`config.mk`:
```
export PLATFORM = ihp-sg13g2
export DESIGN_NAME = v2f_alu_pipe
export DESIGN_NICKNAME = d
export VERILOG_FILES = /design/src/rtl/v2f_alu_pkg.sv /design/src/rtl/v2f_pipe_reg.sv /design/src/rtl/v2f_alu_pipe.sv
export SDC_FILE = /design/constraint.sdc
export NUM_CORES = 2
export LEC_CHECK = 0
export BUFFER_PORTS_ARGS = -buffer_cell sg13g2_buf_2
export CELL_PAD_IN_SITES_DETAIL_PLACEMENT = 0
export CELL_PAD_IN_SITES_GLOBAL_PLACEMENT = 2
export CORE_ASPECT_RATIO = 1.2
export CORE_MARGIN = 24
export CORE_UTILIZATION = 38
export DETAILED_ROUTE_END_ITERATION = 10
export PLACE_DENSITY_LB_ADDON = 0.2
export SYNTH_ARGS = -nofsm -noshare
export SYNTH_HDL_FRONTEND = slang
export SYNTH_HIERARCHICAL = 1
export SYNTH_SLANG_ARGS = --single-unit
```
`constraint.sdc`:
```
create_clock -name clk -period 41.4 [get_ports clk]
set_input_delay 0 -clock clk [delete_from_list [all_inputs] [get_ports clk]]
set_output_delay 0 -clock clk [all_outputs]
set_load 0.05 [all_outputs]
```
`src/rtl/v2f_alu_pkg.sv`:
```
// Shared opcode definitions and defaults for the two-stage ALU pipeline.
package v2f_alu_pkg;

  localparam int WIDTH_DEF = 32;

  localparam logic [3:0] OP_ADD   = 4'd0;
  localparam logic [3:0] OP_SUB   = 4'd1;
  localparam logic [3:0] OP_MUL   = 4'd2;
  localparam logic [3:0] OP_DIV   = 4'd3;
  localparam logic [3:0] OP_MOD   = 4'd4;
  localparam logic [3:0] OP_AND   = 4'd5;
  localparam logic [3:0] OP_OR    = 4'd6;
  localparam logic [3:0] OP_XOR   = 4'd7;
  localparam logic [3:0] OP_SHL   = 4'd8;
  localparam logic [3:0] OP_SHRA  = 4'd9;
  localparam logic [3:0] OP_SHRL  = 4'd10;
  localparam logic [3:0] OP_LT    = 4'd11;
  localparam logic [3:0] OP_GT    = 4'd12;
  localparam logic [3:0] OP_EQ    = 4'd13;
  localparam logic [3:0] OP_NE    = 4'd14;
  localparam logic [3:0] OP_PASSB = 4'd15;

  typedef enum logic [3:0] {
    ALU_ADD   = OP_ADD,
    ALU_SUB   = OP_SUB,
    ALU_MUL   = OP_MUL,
    ALU_DIV   = OP_DIV,
    ALU_MOD   = OP_MOD,
    ALU_AND   = OP_AND,
    ALU_OR    = OP_OR,
    ALU_XOR   = OP_XOR,
    ALU_SHL   = OP_SHL,
    ALU_SHRA  = OP_SHRA,
    ALU_SHRL  = OP_SHRL,
    ALU_LT    = OP_LT,
    ALU_GT    = OP_GT,
    ALU_EQ    = OP_EQ,
    ALU_NE    = OP_NE,
    ALU_PASSB = OP_PASSB
  } alu_op_e;

endpackage

```
`src/rtl/v2f_pipe_reg.sv`:
```
// Valid/ready register slice; payload is cleared on reset so outputs start at zero.
module v2f_pipe_reg #(
  parameter int W = 8
) (
  input  logic         clk,
  input  logic         rst_n,
  input  logic         in_valid,
  output logic         in_ready,
  input  logic [W-1:0] in_data,
  output logic         out_valid,
  input  logic         out_ready,
  output logic [W-1:0] out_data
);

  assign in_ready = !out_valid || out_ready;

  always_ff @(posedge clk or negedge rst_n) begin
    if (!rst_n) begin
      out_valid <= 1'b0;
      out_data  <= '0;
    end else if (in_ready) begin
      out_valid <= in_valid;
      if (in_valid) out_data <= in_data;
    end
  end

endmodule

```
`src/rtl/v2f_alu_pipe.sv`:
```
// Two-stage signed ALU: S1 holds the operation, S2 holds result/tag/dz.
module v2f_alu_pipe
  import v2f_alu_pkg::*;
#(
  parameter int WIDTH = WIDTH_DEF,
  parameter int TAG_W = 4
) (
  input  logic             clk,
  input  logic             rst_n,
  input  logic             in_valid,
  output logic             in_ready,
  input  logic [3:0]       in_op,
  input  logic [WIDTH-1:0] in_a,
  input  logic [WIDTH-1:0] in_b,
  input  logic [TAG_W-1:0] in_tag,
  output logic             out_valid,
  input  logic             out_ready,
  output logic [WIDTH-1:0] out_y,
  output logic [TAG_W-1:0] out_tag,
  output logic             out_dz,
  output logic             err_sticky,
  input  logic             err_clr
);

  localparam int SH_W = $clog2(WIDTH);
  localparam int P1_W = 4 + 2 * WIDTH + TAG_W;
  localparam int P2_W = WIDTH + TAG_W + 1;

  logic             s1_valid;
  logic             s1_ready;
  logic             s2_ready;
  logic [P1_W-1:0]  s1_data;
  logic [P2_W-1:0]  s2_in;
  logic [P2_W-1:0]  s2_data;

  logic [3:0]       op_raw;
  alu_op_e          op;
  logic [WIDTH-1:0] a;
  logic [WIDTH-1:0] b;
  logic [TAG_W-1:0] tag;
  logic signed [WIDTH-1:0] sa;
  logic signed [WIDTH-1:0] sb;
  logic [SH_W-1:0]  sh;
  logic             b_zero;
  logic             div_ovf;
  logic [WIDTH-1:0] y;
  logic             dz;
  logic             dz_loaded;

  v2f_pipe_reg #(.W(P1_W)) u_s1 (
    .clk       (clk),
    .rst_n     (rst_n),
    .in_valid  (in_valid),
    .in_ready  (s1_ready),
    .in_data   ({in_op, in_a, in_b, in_tag}),
    .out_valid (s1_valid),
    .out_ready (s2_ready),
    .out_data  (s1_data)
  );

  assign in_ready = s1_ready;

  assign {op_raw, a, b, tag} = s1_data;
  assign op      = alu_op_e'(op_raw);
  assign sa      = a;
  assign sb      = b;
  assign sh      = b[SH_W-1:0];
  assign b_zero  = (b == '0);
  // MIN / -1 overflows; pin the quotient to MIN and the remainder to 0
  assign div_ovf = (a == {1'b1, {(WIDTH-1){1'b0}}}) && (b == '1);

  always_comb begin
    y  = '0;
    dz = 1'b0;
    case (op)
      ALU_ADD:   y = a + b;
      ALU_SUB:   y = a - b;
      ALU_MUL:   y = a * b;
      ALU_DIV: begin
        if (b_zero)       dz = 1'b1;
        else if (div_ovf) y  = a;
        else              y  = sa / sb;
      end
      ALU_MOD: begin
        if (b_zero)       dz = 1'b1;
        else if (div_ovf) y  = '0;
        else              y  = sa % sb;
      end
      ALU_AND:   y = a & b;
      ALU_OR:    y = a | b;
      ALU_XOR:   y = a ^ b;
      ALU_SHL:   y = a << sh;
      ALU_SHRA:  y = sa >>> sh;
      ALU_SHRL:  y = a >> sh;
      ALU_LT:    y = {{(WIDTH-1){1'b0}}, sa < sb};
      ALU_GT:    y = {{(WIDTH-1){1'b0}}, sa > sb};
      ALU_EQ:    y = {{(WIDTH-1){1'b0}}, a == b};
      ALU_NE:    y = {{(WIDTH-1){1'b0}}, a != b};
      ALU_PASSB: y = b;
      default:   y = '0;
    endcase
  end

  assign s2_in = {y, tag, dz};

  v2f_pipe_reg #(.W(P2_W)) u_s2 (
    .clk       (clk),
    .rst_n     (rst_n),
    .in_valid  (s1_valid),
    .in_ready  (s2_ready),
    .in_data   (s2_in),
    .out_valid (out_valid),
    .out_ready (out_ready),
    .out_data  (s2_data)
  );

  assign {out_y, out_tag, out_dz} = s2_data;

  // dz_loaded pulses for the one cycle after S2 takes a dz result
  always_ff @(posedge clk or negedge rst_n) begin
    if (!rst_n) begin
      dz_loaded  <= 1'b0;
      err_sticky <= 1'b0;
    end else begin
      dz_loaded <= s1_valid && s2_ready && dz;
      if (dz_loaded)    err_sticky <= 1'b1;
      else if (err_clr) err_sticky <= 1'b0;
    end
  end

endmodule
```
* After elaboration in Yosys (flattened, before gate mapping) *
Index checks and enable logic that the tools add are counted.

word-level totals
  bits in registers = 113
  latch bits = 0
  memory bits (writable) = 0
  memory bits (read-only) = 0
  input bits = 77
  output and inout port bits = 40
  memories = 0

operators by class
  add/sub/neg operators = 2
  multiply operators = 1
  div/mod/pow operators = 2
  $lt $le $gt $ge = 2
  equality and inequality tests = 19
  shift-type cells = 3
  multiplexer cells = 9
  bitwise logic cells = 3
  reductions and logical operators = 13

operator list
  kind                    count
  $pmux W32 S16           1
  $mux W32                4
  $eq A32 B32 Y1 const B  2
  $add A32 B32 Y32        1
  $and A32 B32 Y32        1
  $div A32 B32 Y32        1
  $eq A32 B32 Y1          1
  $eq A4 B4 Y1 const B    8
  $gt A32 B32 Y1          1
  $logic_not A32 Y1       1
  $lt A32 B32 Y1          1
  $mod A32 B32 Y32        1
  $mul A32 B32 Y32        1
  $ne A32 B32 Y1          1
  $or A32 B32 Y32         1
  $shl A32 B5 Y32         1
  $shr A32 B5 Y32         1
  $sshr A32 B5 Y32        1
  $sub A32 B32 Y32        1
  $xor A32 B32 Y32        1
  $eq A4 B3 Y1 const B    4
  $eq A4 B2 Y1 const B    2
  $eq A4 B1 Y1 const B    1
  $logic_not A4 Y1        1
  other kinds (7)         15

* Logic depth before layout (Yosys ltp) *
  depth after elaboration = 5
  mapped depth = 411

* Modules after synthesis *
Netlist, hierarchy kept.

modules (own cells, without submodules)
  module               instances  cells an instance  area each (sq um)  seq. area each (sq um)
  v2f_alu_pipe         1          14422              161635.0           98.0
  v2f_pipe_reg (u_s1)  1          156                5283.5             3576.2
  v2f_pipe_reg (u_s2)  1          82                 2739.7             1861.6

* Worst setup path after synthesis *
OpenSTA, ideal clock, no wires.

  kind = register to register
  start = reg u_s1.out_data[12]
  end = reg u_s2.out_data[36]
  library setup time = 0.124 ns
  data arrival time = 41.955 ns
  data required time = 41.276 ns
  path slack = -0.679 ns
  cell stages (with the launch flop) = 394
  path through = dfrbpq_1 > buf_16 > nor4_2 > nand4_1 > buf_8 > o21ai_1 > buf_1 > mux2_1 > buf_8 > nor3_2 > and2_2 > buf_8 > a221oi_1 > buf_2 > nand3_1 > buf_8 > nand4_1 > buf_8 > [358 not listed] > a21o_1 > a22oi_1 > o21ai_1 > buf_4 > a21oi_2 > buf_2 > buf_4 > a221oi_1 > buf_8 > and4_1 > nand3_1 > nand2b_2 > buf_8 > nor3_2 > nand2_2 > o21ai_1 > nand4_1 > mux2_2

between the ends
  cells in the longest elaborated chain, start to end = 5
  elaborated cells between the ends (all ways) = 13
  those cells by class = add/sub (2); mul (1); div (2); eq/ne (1); mux (5); reduce/logical (2)

RTL lines
  what                                                      RTL line            source
  from (decl)                                               v2f_pipe_reg.sv:12  output logic [W-1:0] out_data
  from (signal assigned)                                    v2f_pipe_reg.sv:23  if (in_valid) out_data <= in_data;
  branches (longest 4 deep; another with $mod A32 B32 Y32)  -
  $pmux W32 S16 *                                           v2f_alu_pipe.sv:75  case (op)
  named net y[31]                                           v2f_alu_pipe.sv:46  logic [WIDTH-1:0] y;
  to (signal assigned)                                      v2f_pipe_reg.sv:23
  to (decl)                                                 v2f_pipe_reg.sv:12

Mark *: on every way through the listed nets, which the timed path passes.
A chain may end at the register's enable or synchronous reset.

* Final worst setup path *
  start = reg u_s1.out_data[16]
  end = reg u_s2.out_data[32]

The elaborated chain is that of the path after synthesis.

==> metrics.yaml <==
die:
  coreArea_um2: 442000
  die_h_um: 780
  num_rows: 192
  ios: 117
  initial_core_util_pct: 38.3
  dieArea_um2: 513000
  taps: 0
  die_x_um: 658
cts:
  h-tree-depth: 5
  clockBufferDepth: 3
  clkSlewWorstSetupHoldPaths_ns: 0.02
  cts-root-buf: "buf_16"
  tritoncts: "done"
  worstSkewPairLatency_ns: 0.34
  cts_buffers: 49
  clock-sinks: 113
drt:
  totalWireLength_um: 606000
  drc: 0
  wl_metal4_um: 67800
  drtIter0Drc: 10100
  wl_metal2_um: 289000
  num_vias: 116000
  viasPerCell: 6.49
  wl_per_cell_um: 33.9
  route.antenna.remaining_nets: 0
  first_pass_iters: 6
  wl_metal3_um: 247000
yosys:
  yosys-top-cells-area: "xnor2_1 (15%), buf_16 (8.5%), o21ai_1 (8.1%), nand2_1 (7.4%), nor2_1 (5.8%)"
  synth_ff_type: "dfrbpq_1"
  netlist_instances: 14700
  synth_seq_area_share_pct: 3.26
  synth_area_per_cell_um2: 11.6
  yosysTopAreaCell: "xnor2_1"
  ys_seq_elements: 113
  ys_warn_count: 5
  synthDistinctLibCells: 51
  synth_top_area_share_pct: 15.0
  synth_nets: 14700
  synth_area_um2: 170000
placement:
  numPortBuffers: 116
  dp_hpwl_um: 520000
  placed_cells: 17100
  gp_congestion: 0.585
  dp_slack_ns: -3.29
global_route:
  track_usage_pct: 14.5
  grt_pass1_vias: 106000
  grt_max_degree: 17
  antenna_found_initial: 7
  grt_overflow: 0
  grt_pass1_wl_um: 849000
worst_setup_path:
  worst_r2r_endpoint: "u_s2/out_data[32]"
  r2r_cells: 349
  cp.required_ns: 41.61
  rrSetupSlack_ns: -2.66
  crit_path_max_incr_delay_ns: 0.43
  cp_slowest_cell: "a221oi_1"
  worstPathMaxFanout: 8
  cp.arrival_ns: 44.27
  worst_setup_path_start_kind: "flip-flop"
  critPathCaptureType: "flip-flop"
  critical_path_class: "reg -> reg"
  cp_common_cell: "o21ai_1"
  reg2reg_from: "u_s1/out_data[16]"
sta:
  tightest_slew_ns: 1.08
  rsz0062_at_grt: "true"
  finClkSkew_ns: 0.0183
  slew_headroom_pct: 57.1
  drv_fanout: 2
  setup_viol: 32
  slew_violations: 0
  fmax_mhz: 22.7
  fin_crit_ns: 44.06
  finalWorstSetupSlack_ns: -2.66
  fin_crit_sh_pct: 106
  setup_tns_ns: -78.46
  finalHoldViolCount: 0
finish:
  syn2layout_area_growth_pct: 6.10
  nets: 17900
  stdcell_count: 17900
  drive_gt1_share_pct: 9.30
  final_common_cell: "buf_1"
  mostFrequentLayoutCells: "buf_1 (4392), xnor2_1 (1755), nand2_1 (1719)"
hold_path:
  holdPathEnd: "u_s1/out_data[3]"
  min-delay-start: "in_tag[3]"
  worstHoldPathType: "in -> reg"
  hold_path_depth: 3
status:
  violations: "fanout limit, setup timing"
  status: "complete, but fails checks"
job:
  drv_cap: 0
[registers in the layout (all words and copies together), names as in the netlist]
signal / cells
dz_loaded: 1
err_sticky: 1
u_s1/out_data: 72
u_s1/out_valid: 1
u_s2/out_data: 37
u_s2/out_valid: 1
[cells in the mapped netlist, types with 318 or more instances]
cell / count
a21o_1: 394
xnor2_1: 1755
nand2_1: 1740
a221oi_1: 358
buf_8: 335
and2_1: 384
buf_16: 318
a21oi_1: 1037
o21ai_1: 1521
xor2_1: 364
inv_1: 379
buf_1: 937
nand3_1: 435
nor2_1: 1354
[cells by family (layout without fill, tap and decap cells)]
group                     after synthesis  after routing  synth area share, %
and+or+nand+nor                      5877           5877                 30.3
buffers and inverters                2480           5698                 21.9
other                                   0              1                    0
xor gates and xnor gates             2119           2119                 18.1
DFF                                   113            113                 3.26
muxes                                 323            323                 3.53
AOI/OAI and AO/OA                    3748           3748                 22.9
[stage by stage]
step,hold slack (ns),utilization (%),instance area [µm²]
4_1_cts,0.0486,40.1,177000
3_5_place_dp,0.197,38.5,170000
2_1_floorplan,0.0968,-,170000
6_report,0.220,40.7,180000
3_3_place_gp,0.195,38.5,170000
5_1_grt,0.0932,40.7,180000
[final cells by class]
class / instances / area, µm²
Antenna cell: 1 / 5.44
Clock buffer: 49 / 2220
Clock inverter: 15 / 81.6
Fill cell: 30200 / 262000
Inverter: 422 / 2490
Multi-Input combinational cell: 12100 / 128000
Sequential cell: 113 / 5540
Timing Repair Buffer: 5212 / 41900
[critical path, delay by kind of cell, from the launching register on]
family	cells	cell delay, ns
flops	1	0.17
xor+xnor	13	1.84
buf+inv	93	9.95
compound gates	148	19.08
simple gates	90	11.93
mux	5	0.89
[per-layer routing]
| metal | share of wire (%) | GRT usage, % |
|---|---|---|
| Metal5 | 0.33 | 0.0672 |
| Metal4 | 11 | 2.56 |
| Metal3 | 41 | 21.5 |
| Metal2 | 48 | 35.2 |
[how the worst max path moves through the flow]
stage	startpoint	to	slack (ns)
2_1_floorplan	u_s1/out_data[15]	u_s2/out_data[33]	-0.16
3_5_place_dp	u_s1/out_data[35]	u_s2/out_data[32]	-3.29
6_report	u_s1/out_data[16]	u_s2/out_data[32]	-2.66
5_1_grt	u_s1/out_data[16]	u_s2/out_data[35]	-5.53
4_1_cts	u_s1/out_data[17]	u_s2/out_data[32]	-1.33
3_3_place_gp	u_s1/out_data[35]	u_s2/out_data[18]	-2.46
[what timing repair did]
item	CTS	global route
pin swaps	291	465
hold endpoints to repair	77	0
hold buffers	77	0
setup buffers	421	243
setup endpoints to repair	32	32
resized for setup	99	232
Power is left out: the tool's default activity adds up to more than one toggle a clock period on the data nets, which glitch-free logic cannot reach.
